<file path="src/rtl/slot_allocator_if.sv">
// Command, status and encoder/decoder signals of the slot allocator, bundled with
// a master (requester + encoder/decoder side) and a slave (allocator) view.
interface slot_allocator_if #(
  parameter int NSLOT = 20,
  parameter int IDW   = 5
);
  logic             alloc_req;
  logic             free_req;
  logic [IDW-1:0]   free_id;
  logic             clear;
  logic [NSLOT-1:0] occ;
  logic [IDW-1:0]   ff_idx;
  logic [IDW-1:0]   dec_idx;
  logic [NSLOT-1:0] dec_onehot;
  logic             alloc_ack;
  logic [IDW-1:0]   alloc_id;
  logic             alloc_fail;
  logic             free_err;
  logic [IDW-1:0]   used_cnt;
  logic [IDW-1:0]   peak_cnt;
  logic             full;
  logic             empty;

  modport master (
    output alloc_req, free_req, free_id, clear, ff_idx, dec_onehot,
    input  occ, dec_idx, alloc_ack, alloc_id, alloc_fail, free_err,
           used_cnt, peak_cnt, full, empty
  );

  modport slave (
    input  alloc_req, free_req, free_id, clear, ff_idx, dec_onehot,
    output occ, dec_idx, alloc_ack, alloc_id, alloc_fail, free_err,
           used_cnt, peak_cnt, full, empty
  );
endinterface

</file>
<file path="src/rtl/slot_allocator.sv">
// Slot-occupancy owner: grants lowest free slot IDs (1-based) using an external
// first-free encoder and releases slots using an external one-hot decoder.
module slot_allocator #(
  parameter int NSLOT = 20,
  parameter int IDW   = 5
) (
  input logic              clk,
  input logic              rst_n,
  slot_allocator_if.slave  bus
);

  // Handshake: alloc_req/free_req/clear are single-cycle commands sampled on
  // every rising edge with no back-pressure; ack/fail/err answer one cycle later.

  logic [NSLOT-1:0] r_occ;
  logic             r_alloc_ack;
  logic [IDW-1:0]   r_alloc_id;
  logic             r_alloc_fail;
  logic             r_free_err;
  logic [IDW-1:0]   r_used_cnt;
  logic [IDW-1:0]   r_peak_cnt;
  logic             r_full;
  logic             r_empty;

  logic [NSLOT-1:0] w_alloc_mask;
  logic [NSLOT-1:0] w_free_hit;
  logic [NSLOT-1:0] w_occ_next;
  logic             w_alloc_ok;
  logic             w_free_ok;
  logic [IDW-1:0]   w_used_next;

  // An out-of-range encoder result yields an empty mask and is treated as "none".
  always_comb begin
    w_alloc_mask = '0;
    for (int i = 0; i < NSLOT; i++) begin
      w_alloc_mask[i] = (bus.ff_idx == IDW'(i + 1));
    end
  end

  always_comb begin
    w_alloc_ok  = bus.alloc_req && (|w_alloc_mask);
    w_free_hit  = r_occ & bus.dec_onehot;
    w_free_ok   = bus.free_req && (|w_free_hit);
    w_occ_next  = r_occ;
    if (w_alloc_ok) w_occ_next = w_occ_next | w_alloc_mask;
    if (w_free_ok)  w_occ_next = w_occ_next & ~w_free_hit;
    w_used_next = r_used_cnt + {{(IDW-1){1'b0}}, w_alloc_ok}
                             - {{(IDW-1){1'b0}}, w_free_ok};
  end

  always_ff @(posedge clk or negedge rst_n) begin
    if (!rst_n) begin
      r_occ        <= '0;
      r_alloc_ack  <= 1'b0;
      r_alloc_id   <= '0;
      r_alloc_fail <= 1'b0;
      r_free_err   <= 1'b0;
      r_used_cnt   <= '0;
      r_peak_cnt   <= '0;
      r_full       <= 1'b0;
      r_empty      <= 1'b1;
    end else if (bus.clear) begin
      r_occ        <= '0;
      r_alloc_ack  <= 1'b0;
      r_alloc_fail <= 1'b0;
      r_free_err   <= 1'b0;
      r_used_cnt   <= '0;
      r_peak_cnt   <= '0;
      r_full       <= 1'b0;
      r_empty      <= 1'b1;
    end else begin
      r_occ        <= w_occ_next;
      r_alloc_ack  <= w_alloc_ok;
      if (w_alloc_ok) r_alloc_id <= bus.ff_idx;
      r_alloc_fail <= bus.alloc_req && !w_alloc_ok;
      r_free_err   <= bus.free_req && !w_free_ok;
      r_used_cnt   <= w_used_next;
      if (w_used_next > r_peak_cnt) r_peak_cnt <= w_used_next;
      r_full       <= (w_used_next == IDW'(NSLOT));
      r_empty      <= (w_used_next == '0);
    end
  end

  assign bus.occ        = r_occ;
  assign bus.dec_idx    = bus.free_id;
  assign bus.alloc_ack  = r_alloc_ack;
  assign bus.alloc_id   = r_alloc_id;
  assign bus.alloc_fail = r_alloc_fail;
  assign bus.free_err   = r_free_err;
  assign bus.used_cnt   = r_used_cnt;
  assign bus.peak_cnt   = r_peak_cnt;
  assign bus.full       = r_full;
  assign bus.empty      = r_empty;

endmodule

</file>
<file path="src/flat_wrapper.sv">
// flat-port wrapper written by rule: the top's interface ports become plain ports
module slot_allocator_flat 
#(
  parameter int NSLOT = 20,
  parameter int IDW   = 5
)
  (clk, rst_n, bus_alloc_req, bus_free_req, bus_free_id, bus_clear, bus_ff_idx, bus_dec_onehot, bus_occ, bus_dec_idx, bus_alloc_ack, bus_alloc_id, bus_alloc_fail, bus_free_err, bus_used_cnt, bus_peak_cnt, bus_full, bus_empty);
  slot_allocator_if #(.NSLOT(NSLOT), .IDW(IDW)) bus_i ();
  input logic clk;
  input logic rst_n;
  input wire logic [$bits(bus_i.alloc_req)-1:0] bus_alloc_req;
  input wire logic [$bits(bus_i.free_req)-1:0] bus_free_req;
  input wire logic [$bits(bus_i.free_id)-1:0] bus_free_id;
  input wire logic [$bits(bus_i.clear)-1:0] bus_clear;
  input wire logic [$bits(bus_i.ff_idx)-1:0] bus_ff_idx;
  input wire logic [$bits(bus_i.dec_onehot)-1:0] bus_dec_onehot;
  output wire logic [$bits(bus_i.occ)-1:0] bus_occ;
  output wire logic [$bits(bus_i.dec_idx)-1:0] bus_dec_idx;
  output wire logic [$bits(bus_i.alloc_ack)-1:0] bus_alloc_ack;
  output wire logic [$bits(bus_i.alloc_id)-1:0] bus_alloc_id;
  output wire logic [$bits(bus_i.alloc_fail)-1:0] bus_alloc_fail;
  output wire logic [$bits(bus_i.free_err)-1:0] bus_free_err;
  output wire logic [$bits(bus_i.used_cnt)-1:0] bus_used_cnt;
  output wire logic [$bits(bus_i.peak_cnt)-1:0] bus_peak_cnt;
  output wire logic [$bits(bus_i.full)-1:0] bus_full;
  output wire logic [$bits(bus_i.empty)-1:0] bus_empty;
  assign bus_i.alloc_req = bus_alloc_req;
  assign bus_i.free_req = bus_free_req;
  assign bus_i.free_id = bus_free_id;
  assign bus_i.clear = bus_clear;
  assign bus_i.ff_idx = bus_ff_idx;
  assign bus_i.dec_onehot = bus_dec_onehot;
  assign bus_occ = bus_i.occ;
  assign bus_dec_idx = bus_i.dec_idx;
  assign bus_alloc_ack = bus_i.alloc_ack;
  assign bus_alloc_id = bus_i.alloc_id;
  assign bus_alloc_fail = bus_i.alloc_fail;
  assign bus_free_err = bus_i.free_err;
  assign bus_used_cnt = bus_i.used_cnt;
  assign bus_peak_cnt = bus_i.peak_cnt;
  assign bus_full = bus_i.full;
  assign bus_empty = bus_i.empty;
  slot_allocator #(.NSLOT(NSLOT), .IDW(IDW)) u_core (.clk(clk), .rst_n(rst_n), .bus(bus_i));
endmodule
</file>
<file path="config.mk">
export PLATFORM = asap7
export DESIGN_NAME = slot_allocator_flat
export DESIGN_NICKNAME = d
export VERILOG_FILES = /design/src/rtl/slot_allocator_if.sv /design/src/rtl/slot_allocator.sv /design/src/flat_wrapper.sv
export SDC_FILE = /design/constraint.sdc
export NUM_CORES = 1
export LEC_CHECK = 0
export ABC_CLOCK_PERIOD_IN_PS = 1330
export BUFFER_PORTS_ARGS = -buffer_cell BUFx2_ASAP7_75t_R
export CAP_MARGIN = 15
export CELL_PAD_IN_SITES_DETAIL_PLACEMENT = 2
export CELL_PAD_IN_SITES_GLOBAL_PLACEMENT = 2
export CORE_MARGIN = 2
export CORE_UTILIZATION = 30
export CORNER = TC
export DETAILED_ROUTE_END_ITERATION = 8
export GPL_ROUTABILITY_DRIVEN = 0
export GPL_TIMING_DRIVEN = 0
export HOLD_SLACK_MARGIN = 3.0
export PLACE_DENSITY = 0.71
export SETUP_SLACK_MARGIN = 15.0
export SLEW_MARGIN = 20
export SYNTH_ARGS = -nofsm -noshare
export SYNTH_HDL_FRONTEND = slang
export SYNTH_SLANG_ARGS = --single-unit
</file>
<file path="constraint.sdc">
# times in ps, capacitances in fF
create_clock -name clk -period 1330 [get_ports clk]
set_input_delay 133 -clock clk [delete_from_list [all_inputs] [get_ports clk]]
set_output_delay 133 -clock clk [all_outputs]
set_load 5 [all_outputs]
</file>
; After elaboration in Yosys (flattened, before gate mapping)
; Index checks and enable logic that the tools add are counted.
[totals]
input_bits = 35
ff_bits = 40
[classes]
mux = 11
bitwise = 5
eq_ne = 21
add_sub_neg = 2
n_lt_le_gt_ge = 1
n_reduce_logical = 11
[ops]
columns = cell, n
row1 = 2-to-1 mux 20 bit, 3
row2 = bitwise AND 20 bit, 2
row3 = equality test 5 x 4 -> 1 bit (second input constant), 8
row4 = OR reduction 20 bit, 2
row5 = equality test 5 bit (second input constant), 6
row6 = equality test 5 x 3 -> 1 bit (second input constant), 4
row7 = NOT 20 bit, 1
row8 = OR 20 bit, 1
row9 = 2-to-1 mux 5 bit, 3
row10 = equality test 5 x 2 -> 1 bit (second input constant), 2
row11 = adder 5 x 1 -> 5 bit, 1
row12 = equality test 5 x 1 -> 1 bit (second input constant), 1
row13 = > comparator 5 bit, 1
row14 = logical NOT 5 bit, 1
row15 = 2-to-1 mux 1 bit, 5
row16 = subtractor 5 x 1 -> 5 bit, 1
row17 = logical AND 1 bit, 4
row18 = logical NOT 1 bit, 2
row19 = AND reduction 2 bit, 1
row20 = nonzero test 2 bit, 1
row21 = NOT 1 bit, 1

; Depth between registers and ports, before layout
; Gate-level depths: netlist (run 1).
[logic_depth]
depth_word = 8
ltp_mapped = 18

; Least setup slack after synthesis (run 1)
; No wires, ideal clock.
[synth_timing]
path_kind = input to register
startpoint = input port bus_ff_idx[2]
endpoint = register u_core.r_peak_cnt[0], in the netlist u_core.bus.peak_cnt[0]
path_stages = 18
setup_time_ps = 8.4
slack_ps = 771.3
n_path_buf = 2
arrival_ps = 550.3
path_cell_list = BUFx3 OA21x2 OA21x2 OR3x2 BUFx6f INVx1 OAI21x1 FAx1 INVx1 OR4x1 AND2x2 XNOR2x2 AND2x2 OR3x1 INVx1 AOI22x1 AND2x2 AO22x2
[synth_between]
elab_chain_len = 7
elab_cells_between_ends = 28
[synth_lines]
columns = item, line
row1 = from (decl), flat_wrapper.sv:15  ; input wire logic [$bits(bus_i.ff_idx)-1:0] bus_ff_idx;
row2 = "equality test 5 x 1 -> 1 bit, or another cell as far along", slot_allocator.sv:36  ; w_alloc_mask[i] = (bus.ff_idx == IDW'(i + 1));
row3 = OR reduction 20 bit (*), slot_allocator.sv:41  ; w_alloc_ok = bus.alloc_req && (|w_alloc_mask);
row4 = logical AND 1 bit (*), slot_allocator.sv:41
row5 = adder 5 x 1 -> 5 bit (*), slot_allocator.sv:47  ; w_used_next = r_used_cnt + {{(IDW-1){1'b0}}, w_alloc_ok}
row6 = subtractor 5 x 1 -> 5 bit (*), slot_allocator.sv:48  ; - {{(IDW-1){1'b0}}, w_free_ok};
row7 = > comparator 5 bit or 2-to-1 mux 5 bit (tied branches), slot_allocator.sv:78  ; if (w_used_next > r_peak_cnt) r_peak_cnt <= w_used_next;
row8 = nonzero test 2 bit (no source line) or 2-to-1 mux 5 bit (tied branches), n/a
row9 = to (signal assigned), slot_allocator.sv:78
row10 = to (decl), slot_allocator.sv:21  ; logic [IDW-1:0] r_peak_cnt;
; Mark *: on every way between the ends. The rest lies on a longest branch, timed or not. The select of a mux whose other input is x is not followed.
; A chain may end at the register's enable or synchronous reset.

; Final worst setup path (run 1)
[layout_timing]
startpoint = input port bus_dec_onehot[16]
endpoint = register u_core.r_peak_cnt[1], in the netlist u_core.bus.peak_cnt[1]
[layout_between]
elab_chain_len = 6
elab_cells_between_ends = 8
[layout_lines]
columns = item, line
row1 = from (decl), flat_wrapper.sv:16  ; input wire logic [$bits(bus_i.dec_onehot)-1:0] bus_dec_onehot;
row2 = bitwise AND 20 bit (*), slot_allocator.sv:42  ; w_free_hit = r_occ & bus.dec_onehot;
row3 = OR reduction 20 bit (*), slot_allocator.sv:43  ; w_free_ok = bus.free_req && (|w_free_hit);
row4 = logical AND 1 bit (*), slot_allocator.sv:43
row5 = subtractor 5 x 1 -> 5 bit (*), slot_allocator.sv:48
row6 = > comparator 5 bit or 2-to-1 mux 5 bit (tied branches), slot_allocator.sv:78
row7 = nonzero test 2 bit (no source line) or 2-to-1 mux 5 bit (tied branches), n/a
; Marked as above.

==> results of run 1 <==
## worst paths after layout
kind                                     from                      to
setup / recovery           bus_dec_onehot[16]  u_core.bus.peak_cnt[1]
hold / removal             u_core.bus.occ[16]      u_core.bus.occ[16]
setup reg to reg           u_core.bus.occ[16]  u_core.bus.peak_cnt[1]
hold reg to reg            u_core.bus.occ[16]      u_core.bus.occ[16]
max in group asynchronous               rst_n        u_core.bus.empty
min in group asynchronous               rst_n  u_core.bus.peak_cnt[3]
## worst reg2reg max path, stage delays in order, from the launching register on
cell and delay [ps]:
DFFASRHQNx1 64, INVx1 19, AOI22x1 20, AND5x1 53
NAND3x1 16, AND2x2 35, AND2x2 33, OAI21x1 18
FAx1 106, OA21x2 49, AOI22x1 16, MAJx2 34
MAJx2 25, AO21x1 23, AO32x1 26
## cells by family (layout without fill, tap and decap cells)
family,count (synthesis),after routing,synth area share (%)
other cells,1,40,0.123
simple gates,83,83,21.7
fa+ha+maj,3,3,1.31
compound gates,56,56,20.0
xor+xnor,6,6,2.70
flops,40,40,42.6
buf+inv,80,157,11.6
## state kept, by name, indices dropped and copies added (netlist names)
signal                 count
u_core.bus.alloc_ack       1
u_core.bus.used_cnt        5
u_core.bus.free_err        1
u_core.bus.alloc_id        5
u_core.bus.empty           1
u_core.bus.full            1
u_core.bus.peak_cnt        5
u_core.bus.alloc_fail      1
u_core.bus.occ            20
## metal layers
layer / vias to the layer above / routed length, microns / global-route usage (%)
M4: 44 / 90 / 2.53
M3: 135 / 435 / 9.86
M5: 0 / 53 / 2.27
M7: - / 0 / 0
M1: 1067 / - / -
M2: 1608 / 411 / 11.8
M6: 0 / 0 / 0
## area by class of cell
type	instances	area (sq um)
buffer	14	1.22
clock buffer	7	0.787
fill	749	68.3
inverter	66	2.89
multi-input combinational	148	16.3
sequential	40	15.2
tap	78	2.27
tie	40	1.75
timing repair buffer	70	5.10
## where the power goes
group / internal [mW] / switching (mW) / leakage [nW] / total, mW
combinational: 0.0191 / 0.0252 / 27.2 / 0.0443
clock: 0.0107 / 0.0113 / 0.972 / 0.0220
sequential: 0.0282 / 0.00287 / 5.99 / 0.0311
total: 0.0580 / 0.0394 / 34.1 / 0.0974
## cells in the final DEF (no fill, tap or decap), types with 2 or more instances in the layout
| cell | instances |
|---|---|
| TIEHIx1 | 40 |
| AND3x1 | 12 |
| NAND2x1 | 6 |
| OR4x2 | 3 |
| AO221x1 | 4 |
| INVx1 | 66 |
| AO21x1 | 4 |
| OA21x2 | 17 |
| XNOR2x2 | 6 |
| BUFx6f | 2 |
| AO32x1 | 2 |
| NOR2x1 | 7 |
| OR3x1 | 18 |
| AND5x1 | 3 |
| DFFASRHQNx1 | 40 |
| AOI22x1 | 9 |
| OAI21x1 | 5 |
| BUFx4 | 5 |
| OA211x2 | 4 |
| BUFx2 | 81 |
| AO22x2 | 2 |
| MAJx2 | 2 |
| OR4x1 | 3 |
| OR2x2 | 3 |
| AOI211x1 | 6 |
| AND2x2 | 22 |
## through the flow
step           std cells  area, sq um  hold WS [ps]  power (mW)
2_1_floorplan        308         37.3          60.9      0.0660
3_3_place_gp         456         44.7          63.3      0.0764
3_5_place_dp         456         44.7          63.7      0.0767
4_1_cts              463         45.4          63.3      0.0987
5_1_grt              463         45.4          66.8       0.102
6_report             463         45.4          63.6      0.0974
==> out/metrics.csv, run 1 <==
metric;value;unit
status;completed;
post-CTS resize count;0;
Final Util;40.0;%
DR vias/cell;6.16;
DRC viols;0;
CP cell instances;BUFx2, AOI22x1, AND5x1, NAND3x1, AND2x2, AND2x2, OAI21x1, FAx1, OA21x2, AOI22x1, MAJx2, MAJx2, AO21x1, AO32x1;
Main synth FF type;DFFASRHQNx1;
Critical-path top delay cell;FAx1;
Worst path max stage delay;106;ps
RSZ-0062 raised after global routing;false;
skew final;4.10;ps
pre-CTS WS;705;ps
first-pass GRT wire length;1.53;mm
P per Cell Area;2140;nW/um^2
Root Buffer;BUFx4;
Slew headroom;39.6;%
Seq/Total Area, Yosys;42.6;%
Seq cells post-synth;40;
Worst EP required;1369;ps
HPWL Detailed;805;microns
Final TNS setup;0;ps
Lkg Pwr;34.1;nW
post-layout worst setup margin;768;ps
clock-pin transition on the worst setup and hold timing paths;23;ps
Buf/Inv on CP;1;
YS warnings;1;
Initial Util;31.3;%
worst hold stages;1;
VDD IR max;0.709;mV
port bufs;70;
Max Slew Vio Count;0;
most frequent cell after synthesis;INVx1;
r2r setup slk;776;ps
Total Die Area;222;sq um
Clock Path Buffers;2;
hold_buf cts;0;
largest cells by area after synthesis;DFFASRHQNx1, INVx1, AND2x2, OA21x2, OR3x1;
Post-synth ARST share;100;%
Post-DRT Antenna Nets;0;
final wirelength;991;microns
fin nets;421;
IO Count;80;
WL/cell;2.14;microns
Die X;14.9;microns
Post-Syn Area per Cell;0.132;sq um
number of levels in the clock H-tree;2;
CP Class;in2reg;
core area;114;sq um
post-synth top area share;42.6;%
Critical Path AT;602;ps
Post-CTS Setup Inserts;0;
number of cells on the critical path;14;
synth cell count leaders;INVx1, DFFASRHQNx1, AND2x2, OR3x1, OA21x2;
synthesized instance count;269;
crit end category;flop;
post-synth top area cell;DFFASRHQNx1;
Final Hold Fails;0;
later-pin clock latency in the skew report;57;ps
Startpoint Class;input port;
reg2reg path depth;14;
# rows;39;
TritonCTS Buffers;5;
Chip Height;14.9;microns
Layout area overhead;27.7;%
post-synthesis cell area;35.6;sq um
Antenna Cells;0;
final setup vio count;0;
fin crit period;562;ps
Overall Global Routing Usage;5.38;%
Fmax;1780;MHz
HP Class;reg2reg;
Max-cap violations;0;
share of cells above drive strength 1;39.7;%
DRT iter0 DRCs;51;
period utilization;42.3;%
DR pass1 iterations;4;
vias in the first global route;2843;
total grt overflow;0;
worst slew pin tran;193;ps
CTS tree;done;
crit-path max FO;9;
largest net degree at the start of global routing;41;
delay-heaviest family, CP;adder cells;
synth unique cells;37;
clk sinks;40;
Vias;2854;
Power figures use the tool's default switching activity.
==> run 2, diff against run 1 <==
- ABC_AREA: default -> 1
- ABC_CLOCK_PERIOD_IN_PS: 1330 -> 585
- PLACE_DENSITY: 0.71 -> 0.7
- clock period: 1330 -> 585 ps (I/O delays scaled with it)
==> run 2 against run 1 <==
Sequential power rose to 2.5 times the previous value. Clock-buffer cell count did not move. Synthesized cell count rose by 27%. Utilization fell by 1.7 points. Total power rose to 3.2 times the previous value. First-iteration DRC count rose by 96%. Non-clock buffer count rose by 2. Routed wire length rose by 16%. Clock skew fell by 0.31 ps. Highest routed layer unchanged.
==> out/metrics.csv, run 2 <==
metric;value;unit;change
VDD IR max;1.72;mV;was 0.709 mV
Max Slew Vio Count;0;;unchanged
worst hold stages;2;;was 1
Seq cells post-synth;40;;unchanged
Die X;15.8;microns;was 14.9 microns
Root Buffer;BUFx4;;unchanged
Buf/Inv on CP;4;;was 1
number of levels in the clock H-tree;2;;unchanged
RR Startpoint;u_core.bus.occ[10];;was u_core.bus.occ[16]
Post-Syn Area per Cell;0.123;sq um;was 0.132 sq um
worst slew pin tran;186;ps;was 193 ps
reg2reg path depth;19;;was 14
Vias;3270;;was 2854
synthesized instance count;342;;was 269
vias in the first global route;3303;;was 2843
RSZ-0062 raised after global routing;false;;unchanged
Startpoint Class;flop;;was input port
Chip Height;15.8;microns;was 14.9 microns
P per Cell Area;5880;nW/um^2;was 2140 nW/um^2
HPWL Detailed;971;microns;was 805 microns
Fin Hold WS;22.2;ps;was 63.6 ps
largest net degree at the start of global routing;41;;unchanged
r2r setup slk;70;ps;was 776 ps
Reg-to-Reg End;u_core.bus.peak_cnt[0];;was u_core.bus.peak_cnt[1]
port bufs;70;;unchanged
total grt overflow;0;;unchanged
Largest register FFs;20;;unchanged
final instance area;52.4;sq um;was 45.4 sq um
IO Count;80;;unchanged
CTS tree;done;;unchanged
Initial Util;30.7;%;was 31.3%
post-synth top area share;36.1;%;was 42.6%
# rows;43;;was 39
Post-DRT Antenna Nets;0;;unchanged
post-CTS resize count;0;;unchanged
Lkg Pwr;40.2;nW;was 34.1 nW
final setup vio count;0;;unchanged
Final Util;38.3;%;was 40.0%
most common cell after layout, fill and taps aside;BUFx2;;unchanged
skew final;3.79;ps;was 4.10 ps
Final TNS setup;0;ps;unchanged
Max-cap violations;0;;unchanged
Post-CTS Setup Inserts;0;;unchanged
Worst EP required;625;ps;was 1369 ps
Final Hold Fails;0;;unchanged
largest cells by area after synthesis;DFFASRHQNx1, NAND2x1, INVx1, NOR2x1, AO21x1;;was DFFASRHQNx1, INVx1, AND2x2, OA21x2, OR3x1
first-pass GRT wire length;1.79;mm;was 1.53 mm
clock-pin transition on the worst setup and hold timing paths;26;ps;was 23 ps
WL/cell;2.12;microns;was 2.14 microns
post-layout worst setup margin;69.7;ps;was 768 ps
Critical Path AT;555;ps;was 602 ps
Fmax;1940;MHz;
CP Class;reg2reg;;was in2reg
Total Die Area;251;sq um;was 222 sq um
DRT iter0 DRCs;100;;was 51
DR pass1 iterations;4;;unchanged
final wirelength;1.15;mm;was 991 microns
synth cell count leaders;INVx1, NAND2x1, DFFASRHQNx1, NOR2x1, AO21x1;;was INVx1, DFFASRHQNx1, AND2x2, OR3x1, OA21x2
CP cell instances;INVx1, NAND2x1, NAND2x1, NOR2x1, NAND3x1, OAI21x1, NOR2x1, INVx1, AO21x1, FAx1, INVx1, AO21x1, INVx1, OAI21x1, AOI21x1, OAI21x1, OAI21x1, NAND2x1, NAND2x1;;was BUFx2, AOI22x1, AND5x1, NAND3x1, AND2x2, AND2x2, OAI21x1, FAx1, OA21x2, AOI22x1, MAJx2, MAJx2, AO21x1, AO32x1
synth unique cells;32;;was 37
placed cell areas;51.3;sq um;was 44.7 sq um
Overall Global Routing Usage;5.67;%;was 5.38%
most frequent cells in the layout;BUFx2, INVx1, NAND2x1;;was BUFx2, INVx1, DFFASRHQNx1, TIEHIx1, AND2x2
hold path start;bus_ff_idx[2];;was u_core.bus.occ[16]
hold_buf cts;0;;unchanged
fin nets;494;;was 421
Post-synth ARST share;100;%;unchanged
crit end category;flop;;unchanged
crit-path max FO;4;;was 9
Worst path max stage delay;69;ps;was 106 ps
Clock Path Buffers;2;;unchanged
Slew headroom;41.9;%;was 39.6%
DR vias/cell;6.00;;was 6.16
number of cells on the critical path;19;;was 14
later-pin clock latency in the skew report;58;ps;was 57 ps
TritonCTS Buffers;5;;unchanged
pre-CTS WS;41.5;ps;was 705 ps
Layout area overhead;24.6;%;was 27.7%
clk sinks;40;;unchanged
Critical-path top delay cell;DFFASRHQNx1;;was FAx1
delay-heaviest family, CP;compound AO/OA/AOI/OAI gates;;was adder cells
core area;137;sq um;was 114 sq um
status;completed;;unchanged
post-synth top area cell;DFFASRHQNx1;;unchanged
Main synth FF type;DFFASRHQNx1;;unchanged
period utilization;88.1;%;
post-synthesis cell area;42.0;sq um;was 35.6 sq um
most frequent cell after synthesis;INVx1;;unchanged
Seq/Total Area, Yosys;36.1;%;was 42.6%
Worst Hold Endpoint;u_core.bus.alloc_id[2];;was u_core.bus.occ[16]
YS warnings;1;;unchanged
Antenna Cells;0;;unchanged
fin crit period;515;ps;
HP Class;in2reg;;was reg2reg
DRC viols;0;;unchanged
share of cells above drive strength 1;32.9;%;was 39.7%
run 2: cell types whose count changed after synthesis, moves of 15 or more:
cell | previous run | this run
OA211x2 | 4 | 20
NAND2x1 | 6 | 59
AO21x1 | 4 | 27
OA21x2 | 17 | 2
NOR2x1 | 7 | 31
OR3x1 | 18 | 0
run 2: worst max-delay path by stage:
stage / startpoint / end / slack (ps)
after floorplan: u_core.bus.occ[10] / u_core.bus.peak_cnt[3] / 97
after global placement: bus_ff_idx[4] / u_core.bus.peak_cnt[0] / 48
after detailed placement: bus_ff_idx[4] / u_core.bus.peak_cnt[0] / 42
after CTS: u_core.bus.occ[10] / u_core.bus.peak_cnt[0] / 63
after global routing: u_core.bus.occ[10] / u_core.bus.peak_cnt[1] / 35
final: u_core.bus.occ[10] / u_core.bus.peak_cnt[0] / 70
run 2: power breakdown:
| part | leakage (nW) | internal [mW] | switching, mW |
|---|---|---|---|
| registers | 5.99 | 0.0706 | 0.00856 |
| clock network | 1.34 | 0.0308 | 0.0286 |
| logic | 32.9 | 0.0635 | 0.106 |
run 2: metrics by stage:
step                total power, mW  std cells
floorplan                     0.218        381
global placement              0.251        537
detailed placement            0.253        537
CTS                           0.313        545
global route                  0.324        545
finish                        0.308        545
run 2: layer usage:
layer | routed length [microns] | track usage, % | up-vias
M4 | 87 | 2.30 | 44
M2 | 458 | 11.8 | 1833
M3 | 552 | 11.8 | 134
M6 | 0 | 0 | 0
M7 | 0 | 0 | -
M5 | 54 | 1.59 | 0
M1 | - | - | 1259
run 2: kinds of logic (layout without fill, tap and decap cells):
| logic type | Yosys count | after routing | share of synthesized area (%) |
|---|---|---|---|
| other | 1 | 40 | 0.104 |
| buffers and inverters | 83 | 161 | 10.6 |
| AND/OR/NAND/NOR | 132 | 132 | 30.0 |
| XOR/XNOR | 7 | 7 | 2.67 |
| flip-flops | 40 | 40 | 36.1 |
| AO/OA/AOI/OAI | 78 | 78 | 20.1 |
| adder cells (fa/ha/maj) | 1 | 1 | 0.486 |
run 2: layout make-up:
class	instances	area, sq um
Fill cell	926	84.3
Multi-Input combinational cell	218	22.4
Sequential cell	40	15.2
Timing Repair Buffer	70	5.10
Inverter	67	3.02
Tap cell	86	2.51
Tie cell	40	1.75
Buffer	16	1.43
Clock buffer	7	0.919
Clock inverter	1	0.102
